--- src/rtl/mxint_quant_pkg.sv ---
// Shared types and helpers for the MXINT stream quantizer.
package mxint_quant_pkg;

  typedef enum logic {
    COLLECT,
    EMIT
  } state_t;

  // Bits needed to index n distinct positions (at least one bit).
  function automatic int idx_width(input int n);
    int w;
    w = 1;
    while ((1 << w) < n) w++;
    return w;
  endfunction

endpackage

--- src/rtl/mxint_msb_detect.sv ---
// Combinational most-significant-set-bit finder with an all-zero flag.
module mxint_msb_detect
  import mxint_quant_pkg::*;
#(
  parameter int WIDTH = 9
) (
  input  logic [WIDTH-1:0]               value,
  output logic [idx_width(WIDTH)-1:0]    msb,
  output logic                           zero
);

  localparam int IW = idx_width(WIDTH);

  always_comb begin
    msb = '0;
    for (int i = 0; i < WIDTH; i++) begin
      if (value[i]) msb = IW'(i);
    end
  end

  assign zero = (value == '0);

endmodule

--- src/rtl/mxint_stream_quantizer.sv ---
// Streams a block of N fixed-point elements in, then streams out MXINT mantissas with a shared exponent.
// Define MXINT_QUANT_ROUND_EN for round-half-up on right shifts; otherwise right shifts truncate.
module mxint_stream_quantizer
  import mxint_quant_pkg::*;
#(
  parameter int DATA_IN_0_PRECISION_0  = 8,
  parameter int DATA_IN_0_PRECISION_1  = 4,
  parameter int DATA_OUT_0_PRECISION_0 = 4,
  parameter int DATA_OUT_0_PRECISION_1 = 8,
  parameter int DATA_IN_0_DIM          = 4
) (
  input  logic                              clk,
  input  logic                              rst,
  input  logic [DATA_IN_0_PRECISION_0-1:0]  data_in_0,
  input  logic                              data_in_0_valid,
  output logic                              data_in_0_ready,
  output logic [DATA_OUT_0_PRECISION_0-1:0] mdata_out_0 [0:0],
  output logic [DATA_OUT_0_PRECISION_1-1:0] edata_out_0,
  output logic                              data_out_0_valid,
  input  logic                              data_out_0_ready
);

  localparam int W  = DATA_IN_0_PRECISION_0;
  localparam int F  = DATA_IN_0_PRECISION_1;
  localparam int M  = DATA_OUT_0_PRECISION_0;
  localparam int E  = DATA_OUT_0_PRECISION_1;
  localparam int N  = DATA_IN_0_DIM;
  localparam int CW = idx_width(N);
  localparam int PW = idx_width(W + 1);
  localparam int XW = W + M + 1;
  localparam logic signed [XW-1:0] MANT_MAX = XW'((1 <<< (M - 1)) - 1);
  localparam logic signed [XW-1:0] MANT_MIN = XW'(-(1 <<< (M - 1)));

  state_t         state;
  logic [CW-1:0]  cnt;
  logic [W:0]     max_mag;
  logic [W:0]     mag;
  logic [W:0]     max_next;
  logic [W:0]     x_ext;
  logic [W-1:0]   store [N];
  logic [PW-1:0]  msb;
  logic           zero;
  logic           in_fire;
  logic           out_fire;
  logic [CW-1:0]  next_idx;
  logic [M-1:0]   mant_next;
  logic [E-1:0]   exp_next;

  function automatic logic [M-1:0] quantize(input logic [W-1:0] x, input logic [PW-1:0] p);
    logic signed [XW-1:0] v;
    int s;
    s = int'(p) - (M - 2);
    v = {{(XW - W){x[W-1]}}, x};
    if (s >= 0) begin
`ifdef MXINT_QUANT_ROUND_EN
      if (s > 0) v = v + (XW'(1) <<< (s - 1));
`endif
      v = v >>> s;
    end else begin
      v = v <<< (-s);
    end
    if (v > MANT_MAX)      quantize = MANT_MAX[M-1:0];
    else if (v < MANT_MIN) quantize = MANT_MIN[M-1:0];
    else                   quantize = v[M-1:0];
  endfunction

  assign in_fire  = data_in_0_valid && data_in_0_ready;
  assign out_fire = data_out_0_valid && data_out_0_ready;

  // Magnitude is one bit wider so that the most negative input is representable.
  always_comb begin
    x_ext    = {data_in_0[W-1], data_in_0};
    mag      = data_in_0[W-1] ? (~x_ext + 1'b1) : x_ext;
    max_next = (in_fire && (mag > max_mag)) ? mag : max_mag;
  end

  mxint_msb_detect #(.WIDTH(W + 1)) u_msb (
    .value (max_next),
    .msb   (msb),
    .zero  (zero)
  );

  // Element 0 is quantized on the last accept, later elements on each output handshake.
  always_comb begin
    next_idx  = (state == EMIT && cnt != CW'(N - 1)) ? cnt + CW'(1) : '0;
    mant_next = zero ? '0 : quantize(store[next_idx], msb);
    exp_next  = zero ? '0 : E'(int'(msb) - F);
  end

  always_ff @(posedge clk) begin
    if (in_fire) store[cnt] <= data_in_0;
  end

  always_ff @(posedge clk or negedge rst) begin
    if (!rst) begin
      state            <= COLLECT;
      cnt              <= '0;
      max_mag          <= '0;
      data_in_0_ready  <= 1'b0;
      data_out_0_valid <= 1'b0;
      mdata_out_0[0]   <= '0;
      edata_out_0      <= '0;
    end else begin
      case (state)
        COLLECT: begin
          data_in_0_ready <= 1'b1;
          if (in_fire) begin
            max_mag <= max_next;
            if (cnt == CW'(N - 1)) begin
              cnt              <= '0;
              state            <= EMIT;
              data_in_0_ready  <= 1'b0;
              data_out_0_valid <= 1'b1;
              mdata_out_0[0]   <= mant_next;
              edata_out_0      <= exp_next;
            end else begin
              cnt <= cnt + CW'(1);
            end
          end
        end
        EMIT: begin
          if (out_fire) begin
            if (cnt == CW'(N - 1)) begin
              cnt              <= '0;
              max_mag          <= '0;
              state            <= COLLECT;
              data_out_0_valid <= 1'b0;
              data_in_0_ready  <= 1'b1;
            end else begin
              cnt            <= cnt + CW'(1);
              mdata_out_0[0] <= mant_next;
            end
          end
        end
        default: state <= COLLECT;
      endcase
    end
  end

endmodule

--- config.mk ---
export PLATFORM = ihp-sg13g2
export DESIGN_NAME = mxint_stream_quantizer
export DESIGN_NICKNAME = d
export VERILOG_FILES = /design/src/rtl/mxint_quant_pkg.sv /design/src/rtl/mxint_msb_detect.sv /design/src/rtl/mxint_stream_quantizer.sv
export SDC_FILE = /design/constraint.sdc
export NUM_CORES = 1
export LEC_CHECK = 0
export BUFFER_PORTS_ARGS = -buffer_cell sg13g2_buf_1
export CORE_MARGIN = 20
export CORE_UTILIZATION = 40
export DETAILED_ROUTE_END_ITERATION = 7
export GPL_ROUTABILITY_DRIVEN = 0
export PLACE_DENSITY = 0.68
export SLEW_MARGIN = 25
export SYNTH_ARGS = -nofsm -noshare
export SYNTH_HDL_FRONTEND = slang
export SYNTH_SLANG_ARGS = --single-unit
--- constraint.sdc ---
create_clock -name clk -period 7.77 [get_ports clk]
set_input_delay 0.777 -clock clk [delete_from_list [all_inputs] [get_ports clk]]
set_output_delay 0.777 -clock clk [all_outputs]
set_load 0.02 [all_outputs]
--- ihp-sg13g2_excerpts/config.mk ---
# From ihp-sg13g2/config.mk (excerpt)
# A value set with ?= is a default, which the design's own settings replace.
export DONT_USE_CELLS += \
sg13g2_lgcp_1 \
sg13g2_sighold \
sg13g2_slgcp_1 \
sg13g2_dfrbp_2
export MIN_ROUTING_LAYER    ?= Metal2
export MAX_ROUTING_LAYER    ?= Metal5
--- ihp-sg13g2_excerpts/tech.lef ---
# From ihp-sg13g2/lef/sg13g2_tech.lef (excerpt)
LAYER Metal1
  TYPE ROUTING ;
  DIRECTION HORIZONTAL ;
  PITCH 0.42 ;
  WIDTH 0.16 ;
END Metal1
LAYER Metal2
  TYPE ROUTING ;
  DIRECTION VERTICAL ;
  PITCH 0.48 ;
  WIDTH 0.20 ;
END Metal2
LAYER Metal3
  TYPE ROUTING ;
  DIRECTION HORIZONTAL ;
  PITCH 0.42 ;
  WIDTH 0.20 ;
END Metal3
LAYER Metal4
  TYPE ROUTING ;
  DIRECTION VERTICAL ;
  PITCH 0.48 ;
  WIDTH 0.20 ;
END Metal4
LAYER Metal5
  TYPE ROUTING ;
  DIRECTION HORIZONTAL ;
  PITCH 0.42 ;
  WIDTH 0.20 ;
END Metal5
# From ihp-sg13g2/lef/sg13g2_stdcell.lef (excerpt)
SITE CoreSite
  CLASS CORE ;
  SIZE 0.48 BY 3.78 ;
END CoreSite
--- ihp-sg13g2_excerpts/setRC.tcl ---
# From ihp-sg13g2/setRC.tcl (excerpt)
# Resistance in kohm and capacitance in pF, per um of wire. Final timing uses extracted values instead.
set_layer_rc -layer Metal2 -resistance 2.53519E-03 -capacitance 1.69121E-04
set_layer_rc -layer Metal3 -resistance 1.54329E-03 -capacitance 1.82832E-04
set_layer_rc -layer Metal4 -resistance 6.31424E-04 -capacitance 1.66454E-04
set_layer_rc -layer Metal5 -resistance 6.84051E-04 -capacitance 8.57431E-05
set_wire_rc -signal -resistance 2.07259E-03 -capacitance 1.73072E-04
set_wire_rc -clock -resistance 2.48603E-03 -capacitance 1.44812E-04
--- ihp-sg13g2_excerpts/cells.lib ---
/* An excerpt, not the whole library; the values are those that the flow read. It holds, for a
   selection of cell families, the type with the most total area after synthesis of the first run.
   It also covers part of the worst setup path after layout of the first run. Delay tables are given
   for some arcs of that path, cut to the rows and columns near its slews and loads. Where several
   tables fit an arc's edges, the slowest sets its delay; tables that set no delay on this path are
   left out. The other tables are samples, cut to their first index points. Other cells, attributes
   and tables are omitted. */
/* ihp-sg13g2/lib/sg13g2_stdcell_typ_1p20V_25C.lib */
library (sg13g2_stdcell_typ_1p20V_25C) {
  delay_model : table_lookup;
  capacitive_load_unit (1,pf);
  leakage_power_unit : "1pW";
  time_unit : "1ns";
  voltage_unit : "1V";
  nom_temperature : 25;
  nom_voltage : 1.2;
  operating_conditions (sg13g2_stdcell_typ_1p20V_25C) {
    process : 1;
    temperature : 25;
    voltage : 1.2;
  }
  lu_table_template (TIMING_DELAY_7x7ds1) {
    variable_1 : input_net_transition;
    variable_2 : total_output_net_capacitance;
  }
  power_lut_template (passive_POWER_7x1ds1) {
    variable_1 : input_transition_time;
  }
  cell (sg13g2_a221oi_1) {
    area : 14.5152;
    cell_leakage_power : 157.856;
    pin (Y) {
      direction : "output";
      function : "!((A1*A2)+(B1*B2)+C1)";
      max_capacitance : 0.3;
    }
    pin (A1) {
      direction : "input";
      capacitance : 0.00296655;
      rise_capacitance : 0.00294125;
      fall_capacitance : 0.00299185;
    }
    pin (A2) {
      direction : "input";
      capacitance : 0.00300247;
      rise_capacitance : 0.00305076;
      fall_capacitance : 0.00295419;
    }
    pin (B1) {
      direction : "input";
      capacitance : 0.00292453;
      rise_capacitance : 0.00291621;
      fall_capacitance : 0.00293285;
    }
    pin (B2) {
      direction : "input";
      capacitance : 0.00302059;
      rise_capacitance : 0.00308525;
      fall_capacitance : 0.00295594;
    }
    pin (C1) {
      direction : "input";
      capacitance : 0.0028559;
      rise_capacitance : 0.00293337;
      fall_capacitance : 0.00277843;
    }
  }
  cell (sg13g2_a22oi_1) {
    area : 10.8486;
    pin (Y) {
      direction : "output";
      function : "!((A1*A2)+(B1*B2))";
      max_capacitance : 0.3;
      timing () {
        related_pin : "B1";
        timing_sense : negative_unate;
        timing_type : combinational;
        when : "(A1 * !A2)";
        cell_fall (TIMING_DELAY_7x7ds1) {
          index_1 ("0.174, 0.3294");
          index_2 ("0.001, 0.0234");
          values ( \
            "0.0807496, 0.201356", \
            "0.101953, 0.253105" \
          );
        }
      }
    }
    pin (A1) {
      direction : "input";
      capacitance : 0.00310361;
      rise_capacitance : 0.00308057;
      fall_capacitance : 0.00312665;
    }
    pin (A2) {
      direction : "input";
      capacitance : 0.00309569;
      rise_capacitance : 0.00314706;
      fall_capacitance : 0.00304433;
    }
    pin (B1) {
      direction : "input";
      capacitance : 0.00303787;
      rise_capacitance : 0.00317505;
      fall_capacitance : 0.0029007;
    }
    pin (B2) {
      direction : "input";
      capacitance : 0.00301539;
      rise_capacitance : 0.00307879;
      fall_capacitance : 0.002952;
    }
  }
  cell (sg13g2_and3_1) {
    area : 12.7008;
    pin (X) {
      direction : "output";
      function : "(A*B*C)";
      max_capacitance : 0.3;
      timing () {
        related_pin : "A";
        timing_sense : positive_unate;
        timing_type : combinational;
        cell_rise (TIMING_DELAY_7x7ds1) {
          index_1 ("0.0966, 0.174, 0.3294, 0.6408");
          index_2 ("0.001, 0.0234, 0.039");
          values ( \
            "0.1217, 0.197818, 0.242069", \
            "0.144849, 0.222502, 0.266775", \
            "0.178454, 0.258423, 0.302779", \
            "0.226037, 0.313478, 0.357944" \
          );
        }
      }
    }
    pin (A) {
      direction : "input";
      capacitance : 0.00253572;
      rise_capacitance : 0.0025286;
      fall_capacitance : 0.00254283;
    }
    pin (B) {
      direction : "input";
      capacitance : 0.00251441;
      rise_capacitance : 0.00255653;
      fall_capacitance : 0.00247229;
    }
    pin (C) {
      direction : "input";
      capacitance : 0.00252248;
      rise_capacitance : 0.00257661;
      fall_capacitance : 0.00246835;
    }
  }
  cell (sg13g2_buf_1) {
    area : 7.2576;
    pin (X) {
      direction : "output";
      function : "A";
      max_capacitance : 0.3;
      timing () {
        related_pin : "A";
        timing_sense : positive_unate;
        timing_type : combinational;
        cell_rise (TIMING_DELAY_7x7ds1) {
          index_1 ("0.0186, 0.0966, 0.174");
          index_2 ("0.0234, 0.039, 0.0648");
          values ( \
            "0.115315, 0.158891, 0.230819", \
            "0.149228, 0.192875, 0.26469", \
            "0.170779, 0.214343, 0.286279" \
          );
        }
      }
    }
    pin (A) {
      direction : "input";
      capacitance : 0.00226339;
      rise_capacitance : 0.00229273;
      fall_capacitance : 0.00223405;
    }
  }
  cell (sg13g2_dfrbpq_1) {
    area : 48.9888;
    cell_leakage_power : 510.516;
    pin (Q) {
      direction : "output";
      function : "IQ";
      max_capacitance : 0.3;
    }
    pin (CLK) {
      direction : "input";
      capacitance : 0.00276968;
      rise_capacitance : 0.00296935;
      fall_capacitance : 0.00253673;
      internal_power () {
        rise_power (passive_POWER_7x1ds1) {
          index_1 ("0.0186, 0.0966, 0.174");
          values ( \
            "0.0110468, 0.0106605, 0.0106869" \
          );
        }
      }
    }
    pin (D) {
      direction : "input";
      capacitance : 0.00141962;
      rise_capacitance : 0.00140953;
      fall_capacitance : 0.00142972;
    }
    pin (RESET_B) {
      direction : "input";
      capacitance : 0.00508666;
      rise_capacitance : 0.00509659;
      fall_capacitance : 0.00507838;
    }
    ff (IQ,IQN) {
      clear : "RESET_B'";
      clocked_on : "CLK";
      next_state : "D";
    }
  }
  cell (sg13g2_inv_1) {
    area : 5.4432;
    pin (Y) {
      direction : "output";
      function : "!(A)";
      max_capacitance : 0.3;
      timing () {
        related_pin : "A";
        timing_sense : negative_unate;
        timing_type : combinational;
        cell_fall (TIMING_DELAY_7x7ds1) {
          index_1 ("0.0966, 0.174, 0.3294");
          index_2 ("0.001, 0.0234, 0.039");
          values ( \
            "0.0396842, 0.11785, 0.155482", \
            "0.0504068, 0.151895, 0.196172", \
            "0.0639681, 0.20284, 0.259958" \
          );
        }
      }
    }
    pin (A) {
      direction : "input";
      capacitance : 0.00286745;
      rise_capacitance : 0.0029192;
      fall_capacitance : 0.00281571;
    }
  }
  cell (sg13g2_mux2_1) {
    area : 18.144;
    cell_leakage_power : 246.339;
    pin (X) {
      direction : "output";
      function : "(!S*A0)+(S*A1)";
      max_capacitance : 0.3;
    }
    pin (A0) {
      direction : "input";
      capacitance : 0.00278055;
      rise_capacitance : 0.00282301;
      fall_capacitance : 0.00273808;
    }
    pin (A1) {
      direction : "input";
      capacitance : 0.00288461;
      rise_capacitance : 0.0029269;
      fall_capacitance : 0.00284232;
    }
    pin (S) {
      direction : "input";
      capacitance : 0.00505031;
      rise_capacitance : 0.00509659;
      fall_capacitance : 0.00500403;
    }
  }
  cell (sg13g2_nor2_1) {
    area : 7.2576;
    cell_leakage_power : 82.9235;
    pin (Y) {
      direction : "output";
      function : "!(A+B)";
      max_capacitance : 0.3;
      timing () {
        related_pin : "B";
        timing_sense : negative_unate;
        timing_type : combinational;
        cell_fall (TIMING_DELAY_7x7ds1) {
          index_1 ("0.3294, 0.6408, 1.263");
          index_2 ("0.001, 0.0234");
          values ( \
            "0.0688692, 0.205559", \
            "0.0873237, 0.280785", \
            "0.10902, 0.384406" \
          );
        }
      }
    }
    pin (A) {
      direction : "input";
      capacitance : 0.00304068;
      rise_capacitance : 0.00301218;
      fall_capacitance : 0.00306918;
    }
    pin (B) {
      direction : "input";
      capacitance : 0.00291906;
      rise_capacitance : 0.00299277;
      fall_capacitance : 0.00284534;
    }
  }
  cell (sg13g2_o21ai_1) {
    area : 9.072;
    cell_leakage_power : 126.64;
    pin (Y) {
      direction : "output";
      function : "!((A1+A2)*B1)";
      max_capacitance : 0.3;
    }
    pin (A1) {
      direction : "input";
      capacitance : 0.00337155;
      rise_capacitance : 0.00346418;
      fall_capacitance : 0.00327892;
    }
    pin (A2) {
      direction : "input";
      capacitance : 0.0033406;
      rise_capacitance : 0.00352754;
      fall_capacitance : 0.00315366;
    }
    pin (B1) {
      direction : "input";
      capacitance : 0.00320963;
      rise_capacitance : 0.00329962;
      fall_capacitance : 0.00311964;
    }
  }
}
## Word-level counts from Yosys, hierarchy flattened

Memories as Yosys holds them, arrays and structs flattened.
Index checks and enable logic that the tools add are counted.

- Flip-flop bits (word level): 26
- Bits in writable memories: 32
- Word-level logic and storage cells: 83
- Memories kept: 1

- Add/subtract/negate cells: 5
- Magnitude comparators: 4
- Equality and inequality tests: 7
- Shifts and indexed selects: 2
- Mux-type cells: 44
- Bitwise gates (word level): 2
- Reduce and logical (&&, ||, !) cells: 11

Memories:

| memory | words | bits a word | rd ports | clocked after memory_dff | write ports | RTL line | RTL |
|---|---|---|---|---|---|---|---|
| store | 4 | 8 | 1 | 0 | 1 | mxint_stream_quantizer.sv:40 | `logic [W-1:0] store [N];` |

Operators by type and width:

| operator | number |
|---|---|
| $mux W9 | 5 |
| $mux W4 | 8 |
| $neg A5 Y32 | 1 |
| $sshl A8 B32 Y13 | 1 |
| $sshr A8 B32 Y13 | 1 |
| $pmux W9 S2 | 1 |
| $gt A13 B4 Y1 const B | 1 |
| $lt A13 B4 Y1 const B | 1 |
| $mux W1 | 13 |
| $mux W13 | 1 |
| $mux W2 | 6 |
| $mux W3 | 4 |
| $add A9 B1 Y9 const B | 1 |
| $gt A9 B9 Y1 | 1 |
| $logic_not A9 Y1 | 1 |
| $not A9 Y9 | 1 |
| $mux W8 | 1 |
| $ne A2 B2 Y1 const B | 4 |
| $pmux W4 S2 | 1 |
| $reduce_and A4 Y1 | 2 |
| $pmux W1 S2 | 3 |
| $reduce_and A3 Y1 | 2 |
| $ge A5 B1 Y1 const B | 1 |
| $sub A4 B2 Y5 const B | 1 |
| 8 further kinds | 13 |

## Logic depth before layout (Yosys ltp)

Gate-level depths: netlist of the first run.

- Word-level depth: 25
- Gate-level depth with buffers: 18
- Depth with buffers taken out: 13

## Cells and area by module

Synthesis of the first run repeated with hierarchy kept, for this count alone.

- Cells, all modules: 498
- Area total of the unflattened synthesis: 7454.9 µm²

Modules (own cells, without submodules):

| module | instances | cells an instance | area each (µm²) |
|---|---|---|---|
| mxint_stream_quantizer | 1 | 481 | 7291.7 |
| mxint_msb_detect | 1 | 17 | 163.3 |

## Least setup slack after synthesis of the first run

No wires, ideal clock.

- Kind: input to register
- Start point: input port data_in_0[0]
- End point: register mdata_out_0[1] in the netlist's numbering
- Library setup time: 0.130 ns
- Arrival time: 2.870 ns
- Setup slack: 4.770 ns
- Cell stages on the path: 16
- Path buffers: 3
- Path through: buf_8 > or3_1 > buf_4 > o21ai_1 > xnor2_1 > a21oi_2 > and2_2 > a221oi_1 > nand4_1 > buf_4 > a221oi_1 > a22oi_1 > a22oi_1 > and4_1 > a22oi_1 > a22oi_1

- Longest elaborated chain between the ends: 25
- Elaborated cells between the ends (all ways): 31

RTL lines:

| item | RTL line | RTL |
|---|---|---|
| start, declared | mxint_stream_quantizer.sv:14 | `input logic [DATA_IN_0_PRECISION_0-1:0] data_in_0,` |
| $not A9 Y9 | mxint_stream_quantizer.sv:73 | `mag = data_in_0[W-1] ? (~x_ext + 1'b1) : x_ext;` |
| $add A9 B1 Y9 | mxint_stream_quantizer.sv:73 |  |
| $mux W9 * | mxint_stream_quantizer.sv:73 |  |
| $gt A9 B9 Y1 | mxint_stream_quantizer.sv:74 | `max_next = (in_fire && (mag > max_mag)) ? mag : max_mag;` |
| $logic_and A1 B1 Y1 | mxint_stream_quantizer.sv:74 |  |
| $mux W9 * | mxint_stream_quantizer.sv:74 |  |
| $mux W1 | mxint_msb_detect.sv:17 | `if (value[i]) msb = IW'(i);` |
| $mux W2 (2 in series) | mxint_msb_detect.sv:17 |  |
| [8 not listed] | n/a |  |
| $mux W13 | mxint_stream_quantizer.sv:54 | `if (s >= 0) begin` |
| $lt A13 B4 Y1 | mxint_stream_quantizer.sv:63 | `else if (v < MANT_MIN) quantize = MANT_MIN[M-1:0];` |
| $mux W4 | mxint_stream_quantizer.sv:63 |  |
| $mux W4 | mxint_stream_quantizer.sv:62 | `if (v > MANT_MAX) quantize = MANT_MAX[M-1:0];` |
| $mux W4 * | mxint_stream_quantizer.sv:86 | `mant_next = zero ? '0 : quantize(store[next_idx], msb);` |
| $mux W4, on equally long branches | mxint_stream_quantizer.sv:123, mxint_stream_quantizer.sv:109 |  |
| $mux W4, on equally long branches | mxint_stream_quantizer.sv:122, mxint_stream_quantizer.sv:107 |  |
| $pmux W4 S2 * | mxint_stream_quantizer.sv:104 | `case (state)` |
| end, declared | mxint_stream_quantizer.sv:17 | `output logic [DATA_OUT_0_PRECISION_0-1:0] mdata_out_0 [0:0],` |

Mark *: on every way between the ends. The rest lies on a longest branch, timed or not. The select of a mux whose other input is x is not followed.
A chain may end at the register's enable or synchronous reset.

## Worst setup path after layout of the first run

- Start point: input port data_in_0[1]
- End point: register mdata_out_0[1] in the netlist's numbering

The elaborated chain is that of the path after synthesis.

## The excerpt's cells in the synthesized netlist of the first run

Cells by type:

| cell | number | area (µm²) |
|---|---|---|
| dfrbpq_1 | 54 | 2645.4 |
| mux2_1 | 60 | 1088.6 |
| o21ai_1 | 46 | 417.3 |
| nor2_1 | 48 | 348.4 |
| a221oi_1 | 23 | 333.8 |
| buf_1 | 40 | 290.3 |
| a22oi_1 | 22 | 238.7 |
| inv_1 | 23 | 125.2 |
| and3_1 | 6 | 76.2 |
| other types (24) | 218 | 2119.2 |
| all cells | 540 | 7683.2 |

## Slew, load and delay along the final worst setup path of the first run

With extracted wires. A load is pins plus wire; the timer also models wire resistance, so a delay can differ from the table's value at that load.

- Kind: input to register
- Input arrival: 0.7770 ns

Arc by arc:

| cell | timing arc | edge in and out | wire delay to the input (ns) | input slew (ns) | fanout | output load (pF) | arc delay (ns) | arrival at the output (ns) |
|---|---|---|---|---|---|---|---|---|
| buf_1 | A -> X | rise -> rise | 0.0000 | 0.0001 | 7 | 0.0337 | 0.1356 | 0.9126 |
| buf_1 | A -> X | rise -> rise | 0.0002 | 0.1426 | 8 | 0.0408 | 0.2102 | 1.1231 |
| nor2b_1 | A -> Y | rise -> fall | 0.0004 | 0.1717 | 2 | 0.0076 | 0.0831 | 1.2066 |
| a221oi_1 | A2 -> Y | fall -> rise | 0.0000 | 0.0568 | 8 | 0.0406 | 0.4847 | 1.6913 |
| nor2_1 | B -> Y | rise -> fall | 0.0008 | 0.5540 | 1 | 0.0044 | 0.1087 | 1.8009 |
| nor4_1 | C -> Y | fall -> rise | 0.0000 | 0.0939 | 2 | 0.0077 | 0.2010 | 2.0020 |
| nor3_1 | A -> Y | rise -> fall | 0.0000 | 0.1930 | 3 | 0.0167 | 0.1423 | 2.1443 |
| a22oi_1 | A1 -> Y | fall -> rise | 0.0001 | 0.1024 | 8 | 0.0428 | 0.3331 | 2.4774 |
| mux2_1 | S -> X | rise -> rise | 0.0005 | 0.3806 | 4 | 0.0217 | 0.2477 | 2.7257 |
| buf_1 | A -> X | rise -> rise | 0.0005 | 0.1029 | 8 | 0.0370 | 0.1887 | 2.9149 |
| inv_1 | A -> Y | rise -> fall | 0.0004 | 0.1564 | 5 | 0.0226 | 0.1404 | 3.0556 |
| a221oi_1 | A1 -> Y | fall -> rise | 0.0001 | 0.1099 | 2 | 0.0095 | 0.2159 | 3.2717 |
| and3_1 | A -> X | rise -> rise | 0.0001 | 0.1850 | 1 | 0.0037 | 0.1566 | 3.4284 |
| a21oi_1 | A2 -> Y | rise -> fall | 0.0000 | 0.0386 | 1 | 0.0060 | 0.0727 | 3.5010 |
| a221oi_1 | C1 -> Y | fall -> rise | 0.0001 | 0.0612 | 3 | 0.0135 | 0.1706 | 3.6718 |
| a22oi_1 | B1 -> Y | rise -> fall | 0.0001 | 0.2270 | 1 | 0.0032 | 0.1008 | 3.7727 |

- Arrival time: 3.7727 ns
- Required time: 7.8751 ns
- Setup slack: 4.1025 ns

==> results.md, run 1 <==
* Drt first pass iters at 4
* Largest net degree at the start of global routing at 9
* Worst R2R Setup Slack at 4.91 ns
* R2R depth at 14
* Hold Crit Class: reg2reg
* Total power at 0.00144 W
* Vias in the first global route at 4024
* First-pass GRT wire length at 25900 um
* Die Wd at 179 um
* # clock sinks at 54
* DP HPWL at 12800 um
* Slew margin rel. at 0.660
* CP max FO at 8
* Nets@finish at 603
* FMAX at 273 MHz
* Sequential share of the synthesized area at 0.344
* Peak supply drop at 3.34 mV
* Grt peak-use layer: Metal2
* Worst r2r src: max_mag[1]$_DFFE_PN0P_
* CTS tree: done
* Total grt overflow at 0
* Tap Cells at 0
* Register area at 2650 um2
* Post-CTS sizing at 0
* Clk pwr share at 0.074
* Final Hold Viols at 0
* Clock buffer count from CTS at 9
* TNS Setup at 0 ns
* Hold path depth at 2
* Clock-pin slew on the worst setup and hold paths at 0.05 ns
* Io pins at 26
* GRT Metal2 Usage at 0.171
* Worst R2R End: mdata_out_0[1]$_DFFE_PN0P_
* Multi-input gate area at 4490 um2
* P_sw at 0.000550 W
* Cells after synthesis at 540
* DRT Wirelength at 16100 um
* Data required, critical path at 7.88 ns
* N_diodes at 0
* Post-synth top area share at 0.344
* Pwr Density at 178 nW/um2
* Synth Register Bits at 54
* Most common cell in the netlist: mux2_1
* Number of max-cap violations at 0
* Cells after DPL at 580
* Post-Place Setup Slack at 3.90 ns
* Power share of the combinational group at 0.507
* Setup Fix Bufs, Post-CTS at 0
* Vias per std cell at 6.81
* Die Y at 179 um
* LEAKAGE at 662 nW
* H-tree levels at 3
* Metal3 global-route usage at 0.112
* Share of cells above drive strength 1 at 0.0220
* 1st-iter DRT viols at 266
* Initial antenna violation count at 0
* Clock latency on the worst-skew pair at 0.24 ns
* Area contributors post-synth: dfrbpq_1, mux2_1, o21ai_1, nor2_1, a221oi_1
* Drt wl/cell at 27.2 um
* Fin crit period at 3.67 ns
* Slew @ Worst Pin at 0.854 ns
* Synth area leader: dfrbpq_1
* CP arrival at 3.77 ns
* Hold Crit Start: store[3][5]$_DFFE_PP_
* Register share of total power at 0.419
* Post-synthesis cell type count at 33
* Status: complete, no violations
* Pins over their fanout limit at 0
* Global-route usage over all layers at 0.0697
* Hold endpoint: store[3][5]$_DFFE_PP_
* Avg Cell Area, Syn at 14.2 um2
* Initial Util at 0.420
* Clk buf depth at 2
* Number of synthesis warnings at 1
* Commonest cells in the netlist: mux2_1, dfrbpq_1, nor2_1
* Sw Ratio at 0.383
* CORE AREA at 18300 um2
* Crit share post-route at 0.472
* Synth Flop Type: dfrbpq_1
* Clock Skew at 0.00689 ns
* RSZ-0062 raised after global routing: no
* Clock root buffer: buf_4
* Final count of pins violating max slew at 0
* Die ar. at 31900 um2
* Crit end category: flip-flop
* Synth-to-Final Area Change at 4.96%
* Metal4 GRT Util at 0.00215
* Cell internal pwr at 0.000887 W
* Worst Setup Start Kind: primary input
* PortBufs at 25
* Crit Path Class: in2reg
* Mapped cell area at 7680 um2
* Post-Layout Cell Count at 591
* FP Rows at 35
* Fin util at 0.441
* Cts hold-fix bufs at 0
* DRT antenna net count at 0
* Total number of vias at 4022
* Worst setup margin at 4.10 ns
* Drt drc at 0
* Final setup vio count at 0
* Fill count at 1157
## flip-flops by register name, summed over array words and instances (netlist names)
name / cells
data_in_0_ready: 1
mdata_out_0: 4
edata_out_0: 4
data_out_0_valid: 1
max_mag: 9
state: 1
store: 32
cnt: 2
## worst max-delay path by stage
stage	startpoint	endpoint	slack, ns	cells after the start
2_1_floorplan	data_in_0[0]	mdata_out_0[1]$_DFFE_PN0P_	4.77	16
3_3_place_gp	data_in_0[0]	mdata_out_0[0]$_DFFE_PN0P_	4.01	15
3_5_place_dp	data_in_0[1]	mdata_out_0[2]$_DFFE_PN0P_	3.90	16
4_1_cts	data_in_0[1]	mdata_out_0[1]$_DFFE_PN0P_	4.15	16
5_1_grt	data_in_0[1]	mdata_out_0[0]$_DFFE_PN0P_	3.87	16
6_report	data_in_0[1]	mdata_out_0[1]$_DFFE_PN0P_	4.10	16
## cell type report
type,instances,area share
clock buffers,9,0.0162
clock inverters,2,0.00135
inverters,23,0.0155
multi-input cells,411,0.556
flip-flops and latches,54,0.328
tie cells,32,0.0288
repair buffers,60,0.0540
## layout by cell type, fill, tap and decap left out, types with 9 or more instances in the layout
cell type and count:
buf_1 60, tiehi 32, o21ai_1 46, and2_1 14, a221oi_1 23, a21oi_1 32, or2_1 9, buf_4 9
nor3_1 19, a22oi_1 22, nand2_1 39, nand2b_1 11, mux2_1 60, inv_1 25, nor2_1 48, nand3_1 23
dfrbpq_1 54
## power groups by stage
stage	sequential (W)	combinational, W	clock (W)
floorplan	0.000588	0.000563	0
global placement	0.000605	0.000707	0
detailed placement	0.000609	0.000716	0
CTS	0.000603	0.000718	0.000110
global route	0.000614	0.000800	0.000119
finish	0.000603	0.000728	0.000107
## critical path, cell delays in order
cell	delay (ns)
buf_1	0.14
buf_1	0.21
nor2b_1	0.08
a221oi_1	0.48
nor2_1	0.11
nor4_1	0.20
nor3_1	0.14
a22oi_1	0.33
mux2_1	0.25
buf_1	0.19
inv_1	0.14
a221oi_1	0.22
and3_1	0.16
a21oi_1	0.07
a221oi_1	0.17
a22oi_1	0.10
## per-stage QoR
step	hold slack, ns	instance area, um2
2_1_floorplan	0.263	7910
3_3_place_gp	0.279	7920
5_1_grt	0.321	8070
6_report	0.294	8070
3_5_place_dp	0.278	7920
4_1_cts	0.292	8070
## cells by family (layout without fill, tap and decap cells)
| family | count (synthesis) | count (layout) | share of synthesized area |
|---|---|---|---|
| AND/OR/NAND/NOR | 210 | 210 | 0.243 |
| AO/OA/AOI/OAI | 132 | 132 | 0.182 |
| buffers and inverters | 74 | 94 | 0.0711 |
| multiplexers | 60 | 60 | 0.142 |
| flip-flops | 54 | 54 | 0.344 |
| XOR/XNOR | 9 | 9 | 0.0170 |
| other | 1 | 32 | 0.000945 |
## routing by layer
layer   up-vias  routed length (um)
Metal2     1845                7980
Metal4        0                 751
Metal3      138                7330
Metal1     2039                   -
Metal5        -                   0
(Power assumes the default switching activity.)
==> run 2: changes to the inputs <==
--- a/config.mk
+++ b/config.mk
@@ -5,12 +5,13 @@
 export SDC_FILE = /design/constraint.sdc
 export NUM_CORES = 1
 export LEC_CHECK = 0
+export ABC_AREA = 1
 export BUFFER_PORTS_ARGS = -buffer_cell sg13g2_buf_1
 export CORE_MARGIN = 20
 export CORE_UTILIZATION = 40
 export DETAILED_ROUTE_END_ITERATION = 7
 export GPL_ROUTABILITY_DRIVEN = 0
-export PLACE_DENSITY = 0.68
+export PLACE_DENSITY = 0.7
 export SLEW_MARGIN = 25
 export SYNTH_ARGS = -nofsm -noshare
 export SYNTH_HDL_FRONTEND = slang
==> constraint.sdc (replaced) <==
create_clock -name clk -period 3.3 [get_ports clk]
set_input_delay 0.33 -clock clk [delete_from_list [all_inputs] [get_ports clk]]
set_output_delay 0.33 -clock clk [all_outputs]
set_load 0.02 [all_outputs]
==> results.md, run 2 <==
* PortBufs at 25 (unchanged)
* FMAX at 322 MHz
* Drt drc at 0 (unchanged)
* CTS tree: done
* Commonest cells in the netlist: nand2_1, nor2_1, dfrbpq_1
* Area contributors post-synth: dfrbpq_1, nand2_1, a21oi_1, nor2_1, nand3_1
* DP HPWL at 10600 um (-17%)
* Data required, critical path at 3.42 ns (-4.46 ns)
* Fill count at 1039 (-10%)
* Clock Skew at 0.00418 ns (-0.00271 ns)
* Io pins at 26 (unchanged)
* Synth area leader: dfrbpq_1
* Global-route usage over all layers at 0.0645 (-0.00521)
* Pins over their fanout limit at 0 (unchanged)
* Drt wl/cell at 21.6 um (-20%)
* TNS Setup at 0 ns (unchanged)
* Final count of pins violating max slew at 0 (unchanged)
* Post-synthesis cell type count at 31 (-6.1%)
* Initial Util at 0.415 (-0.00520)
* DRT antenna net count at 0 (unchanged)
* Mux cell area share after synthesis at 0.00274 (-0.139)
* Share of cells above drive strength 1 at 0.0897 (+0.0677)
* Post-synth top area share at 0.399 (+0.0545)
* Synth Flop Type: dfrbpq_1
* Number of synthesis warnings at 1 (unchanged)
* Final setup vio count at 0 (unchanged)
* FP Rows at 33 (-5.7%)
* Synth Register Bits at 54 (unchanged)
* Fin crit period at 3.11 ns
* Nets@finish at 636 (+5.5%)
* CP arrival at 3.23 ns (-0.54 ns)
* Crit Path Class: in2reg
* Drt first pass iters at 4 (unchanged)
* Largest Register: store
* Simple-gate share of the synthesized area at 0.376 (+0.133)
* Vias in the first global route at 3622 (-10%)
* Tap Cells at 0 (unchanged)
* First-pass GRT wire length at 21700 um (-16%)
* Cts hold-fix bufs at 0 (unchanged)
* Most frequent cells in the layout: nand2_1, nor2_1, buf_1, dfrbpq_1, a21oi_1
* Slew @ Worst Pin at 0.362 ns (-0.492 ns)
* Max incr delay on CP at 0.15 ns (-0.33 ns)
* DRT Wirelength at 13500 um (-16%)
* Mapped cell area at 6630 um2 (-14%)
* Status: complete, no violations
* Complex-gate fraction of the synthesized area at 0.147 (-0.0346)
* H-tree levels at 3 (unchanged)
* Critical Path Slowest Stage Cell: o21ai_1
* Largest net degree at the start of global routing at 9 (unchanged)
* Largest regs: store: 32 flops, max_mag: 9 flops
* Final Hold Viols at 0 (unchanged)
* 1st-iter DRT viols at 223 (-16%)
* R2R depth at 32 (+18)
* Clock root buffer: buf_4
* Cells after synthesis at 534 (-1.1%)
* Total grt overflow at 0 (unchanged)
* Vias per std cell at 5.96 (-12%)
* Crit share post-route at 0.942
* Flip-flop count of the largest register after layout at 32 (unchanged)
* Initial antenna violation count at 0 (unchanged)
* Worst path most repeated cell: nand2_1
* Sequential share of the synthesized area at 0.399 (+0.0545)
* Die Wd at 169 um (-5.5%)
* Total number of vias at 3716 (-7.6%)
* Main combinational cell family by area after synthesis: simple AND/OR/NAND/NOR gates
* Slew margin rel. at 0.856 (+0.196)
* CP max FO at 8 (unchanged)
* Number of max-cap violations at 0 (unchanged)
* Synth-to-Final Area Change at 11.1%
* Clock-pin slew on the worst setup and hold paths at 0.05 ns (about the same)
* Crit end category: flip-flop
* Worst R2R Setup Slack at 0.51 ns (-4.40 ns)
* Die Y at 169 um (-5.5%)
* Avg Cell Area, Syn at 12.4 um2 (-13%)
* # clock sinks at 54 (unchanged)
* Clock buffer count from CTS at 9 (unchanged)
* Hold Crit Class: in2reg
* N_diodes at 0 (unchanged)
* Worst Setup Start Kind: primary input
* Clk buf depth at 2 (unchanged)
* Clock latency on the worst-skew pair at 0.24 ns (about the same)
* Most common cell in the netlist: nand2_1
* Commonest non-fill, non-tap cell in the layout: nand2_1
* Hold path depth at 3 (+1)
* Area share of xor/xnor cells in the synthesized design at 0.00656 (-0.0104)
* CORE AREA at 16000 um2 (-13%)
* Die ar. at 28500 um2 (-11%)
-- run 2: cell types whose count changed after synthesis, moves of 15 or more --
| cell | change |
|---|---|
| a221oi_1 | -22 |
| inv_1 | +19 |
| nor2_1 | +15 |
| a21oi_1 | +21 |
| mux2_1 | -59 |
| nand2_1 | +98 |
| buf_1 | -26 |
| nand3_1 | +26 |
-- run 2: layout make-up --
type	count	area, um2	share of cell area
multi-input cells	412	3550	0.482
tie cells	32	232	0.0315
clock buffers	9	131	0.0177
repair buffers	67	513	0.0697
inverters	48	287	0.0389
flip-flops and latches	54	2650	0.359
clock inverters	2	10.9	0.00148
-- run 2: worst paths after layout --
path,start,end
setup / recovery,data_in_0[1],mdata_out_0[0]$_DFFE_PN0P_
hold / removal,data_in_0[5],store[3][5]$_DFFE_PP_
setup reg to reg,max_mag[1]$_DFFE_PN0P_,mdata_out_0[0]$_DFFE_PN0P_
hold reg to reg,store[0][7]$_DFFE_PP_,store[0][7]$_DFFE_PP_
max in group asynchronous,rst,mdata_out_0[1]$_DFFE_PN0P_
min in group asynchronous,rst,max_mag[5]$_DFFE_PN0P_
-- run 2: metal layers --
metal | global-route usage | wire length (um) | vias to the layer above
Metal5 | 0 | 0 | -
Metal4 | 0.00129 | 632 | 0
Metal3 | 0.101 | 5750 | 119
Metal2 | 0.163 | 7120 | 1656
Metal1 | - | - | 1941
-- run 2: worst max-delay path: cells and delay by family --
family / cells / cell delay [ns]
buffers and inverters: 7 / 0.74
AO/OA/AOI/OAI: 2 / 0.26
AND/OR/NAND/NOR: 28 / 1.90
-- run 2: cell families (layout without fill, tap and decap cells) --
family,Yosys count,after routing
buffers and inverters,67,126
other,1,32
XOR/XNOR,3,3
AND/OR/NAND/NOR,304,304
flip-flops,54,54
AO/OA/AOI/OAI,104,104
multiplexers,1,1
-- run 2: per-stage QoR --
stage / setup slack [ns] / hold slack (ns) / instances / util / cell area [um2]
floorplan: 0.618 / 0.269 / 565 / - / 6860
CTS: 0.207 / 0.283 / 613 / 0.453 / 7240
global placement: 0.124 / 0.282 / 602 / 0.444 / 7100
detailed placement: -0.0425 / 0.284 / 602 / 0.444 / 7100
finish: 0.190 / 0.296 / 624 / 0.461 / 7370
global route: -0.0534 / 0.270 / 624 / 0.461 / 7370
-- run 2: repair_timing --
item	4_1_cts	5_1_grt
setup buffers	0	11
endpoints found under the setup margin	0	3
hold endpoints to repair	0	0
resized for setup	0	13
Power of run 2 is not shown: default switching activity piles up to over one toggle a cycle in this logic, so the estimate is an artifact.
==> run 3: changes to the inputs <==
--- a/config.mk
+++ b/config.mk
@@ -6,7 +6,7 @@
 export NUM_CORES = 1
 export LEC_CHECK = 0
 export ABC_AREA = 1
-export BUFFER_PORTS_ARGS = -buffer_cell sg13g2_buf_1
+export BUFFER_PORTS_ARGS = -buffer_cell sg13g2_buf_2
 export CORE_MARGIN = 20
 export CORE_UTILIZATION = 40
 export DETAILED_ROUTE_END_ITERATION = 7
==> results.md, run 3 (synthesized netlist as in run 2, its figures left out) <==
* Post-Place Setup Slack at -0.0398 ns (+0.00271 ns)
* Slew @ Worst Pin at 0.376 ns (+0.0136 ns)
* CTS tree: done
* Max incr delay on CP at 0.19 ns (+0.04 ns)
* Die Y at 169 um (unchanged)
* Crit path max-delay family: simple AND/OR/NAND/NOR gates
* Io pins at 26 (unchanged)
* Final count of pins violating max slew at 0 (unchanged)
* Flip-flop count of the largest register after layout at 32 (unchanged)
* Die ar. at 28500 um2 (unchanged)
* Clock Skew at 0.00774 ns (+0.00356 ns)
* Die Wd at 169 um (unchanged)
* Vias in the first global route at 3510 (-3.1%)
* Slew margin rel. at 0.850 (-0.00544)
* 1st-iter DRT viols at 207 (-7.2%)
* CP max FO at 8 (unchanged)
* Grt peak-use layer: Metal2
* FMAX at 330 MHz (+2.5%)
* Clock buffer count from CTS at 9 (unchanged)
* Initial antenna violation count at 0 (unchanged)
* Drt first pass iters at 4 (unchanged)
* FP Rows at 33 (unchanged)
* Fin crit period at 3.03 ns (-0.0759 ns)
* Clk buf depth at 2 (unchanged)
* Global-route usage over all layers at 0.0615 (-0.00300)
* Worst Setup Start Kind: primary input
* DRT antenna net count at 0 (unchanged)
* # clock sinks at 54 (unchanged)
* Initial Util at 0.415 (unchanged)
* Critical Path Slowest Stage Cell: nor3_2
* Worst setup margin at 0.266 ns (+0.0759 ns)
* Largest Register: store
* Commonest non-fill, non-tap cell in the layout: nand2_1
* PortBufs at 25 (unchanged)
* Metal3 global-route usage at 0.0964 (-0.00477)
* Vias per std cell at 6.01 (+0.97%)
* Worst path most repeated cell: nand2_1
* Drt drc at 0 (unchanged)
* Clock latency on the worst-skew pair at 0.23 ns (about the same)
* Total number of vias at 3728 (+0.32%)
* CORE AREA at 16000 um2 (unchanged)
* Most frequent cells in the layout: nand2_1, nor2_1, dfrbpq_1, a21oi_1, nand3_1
* Crit end category: flip-flop
* Tap Cells at 0 (unchanged)
* Clock-pin slew on the worst setup and hold paths at 0.06 ns (about the same)
* Clock root buffer: buf_4
* Number of max-cap violations at 0 (unchanged)
* Data required, critical path at 3.42 ns (about the same)
* Metal4 GRT Util at 0 (-0.00129)
* Nets@finish at 632 (-0.63%)
* DRT Wirelength at 12900 um (-4.2%)
* Drt wl/cell at 20.9 um (-3.6%)
* Status: complete, no violations
* First-pass GRT wire length at 20700 um (-4.6%)
* Largest regs: store: 32 flops, max_mag: 9 flops
* CP arrival at 3.15 ns (-0.08 ns)
* N_diodes at 0 (unchanged)
* Crit path buf inv count at 4 (-3)
* Total grt overflow at 0 (unchanged)
* Largest net degree at the start of global routing at 9 (unchanged)
* Cts hold-fix bufs at 0 (unchanged)
* Crit Path Class: in2reg
* GRT Metal2 Usage at 0.157 (-0.00627)
* Final Hold Viols at 0 (unchanged)
* Synth-to-Final Area Change at 11.1% (about the same)
* Final setup vio count at 0 (unchanged)
* Crit share post-route at 0.919 (-0.0230)
* H-tree levels at 3 (unchanged)
* DP HPWL at 10200 um (-4.3%)
* Share of cells above drive strength 1 at 0.121 (+0.0312)
* Hold Crit Class: in2async
* Pins over their fanout limit at 0 (unchanged)
[run 3: what timing repair did]
action,in CTS,in global routing
resized for setup,0,11
setup buffers,0,11
setup endpoints to repair,0,3
[run 3: final cells by class]
cell class / instances / area, um2
clock inverter: 2 / 10.9
sequential: 54 / 2650
multi-input combinational: 412 / 3540
timing repair buffer: 63 / 523
tie: 32 / 232
clock buffer: 9 / 131
fill: 1028 / 8620
inverter: 48 / 285
[run 3: through the flow]
step | util | instances | setup TNS [ns] | area (um2) | hold WS [ns]
after floorplan | - | 565 | 0 | 6860 | 0.269
after global placement | 0.445 | 598 | 0 | 7110 | 0.279
after detailed placement | 0.445 | 598 | -0.0973 | 7110 | 0.286
after CTS | 0.454 | 609 | 0 | 7260 | 0.271
after global routing | 0.461 | 620 | -0.0534 | 7370 | 0.264
final | 0.461 | 620 | 0 | 7370 | 0.283
[run 3: final timing paths]
| kind | slack, ns | endpoint | from | depth (start not counted) |
|---|---|---|---|---|
| worst max-delay path | 0.27 | mdata_out_0[0]$_DFFE_PN0P_ | data_in_0[1] | 33 |
| worst min-delay path | 0.28 | max_mag[4]$_DFFE_PN0P_ | rst | 1 |
| worst max register to register | 0.56 | mdata_out_0[0]$_DFFE_PN0P_ | max_mag[1]$_DFFE_PN0P_ | 31 |
| worst min register to register | 0.30 | store[0][2]$_DFFE_PP_ | store[0][2]$_DFFE_PP_ | 2 |
| max in group asynchronous | 2.29 | mdata_out_0[0]$_DFFE_PN0P_ | rst | 4 |
| min in group clk | 0.29 | store[3][5]$_DFFE_PP_ | data_in_0[5] | 3 |
[run 3: per-layer routing]
layer   wire length, um  vias to the layer above  part of all wire
Metal1                -                     1928                 -
Metal2             6890                     1685              0.53
Metal3             5530                      115              0.43
Metal4              516                        0             0.040
Metal5                0                        -                 0
Power of run 3 is left out for the same reason.
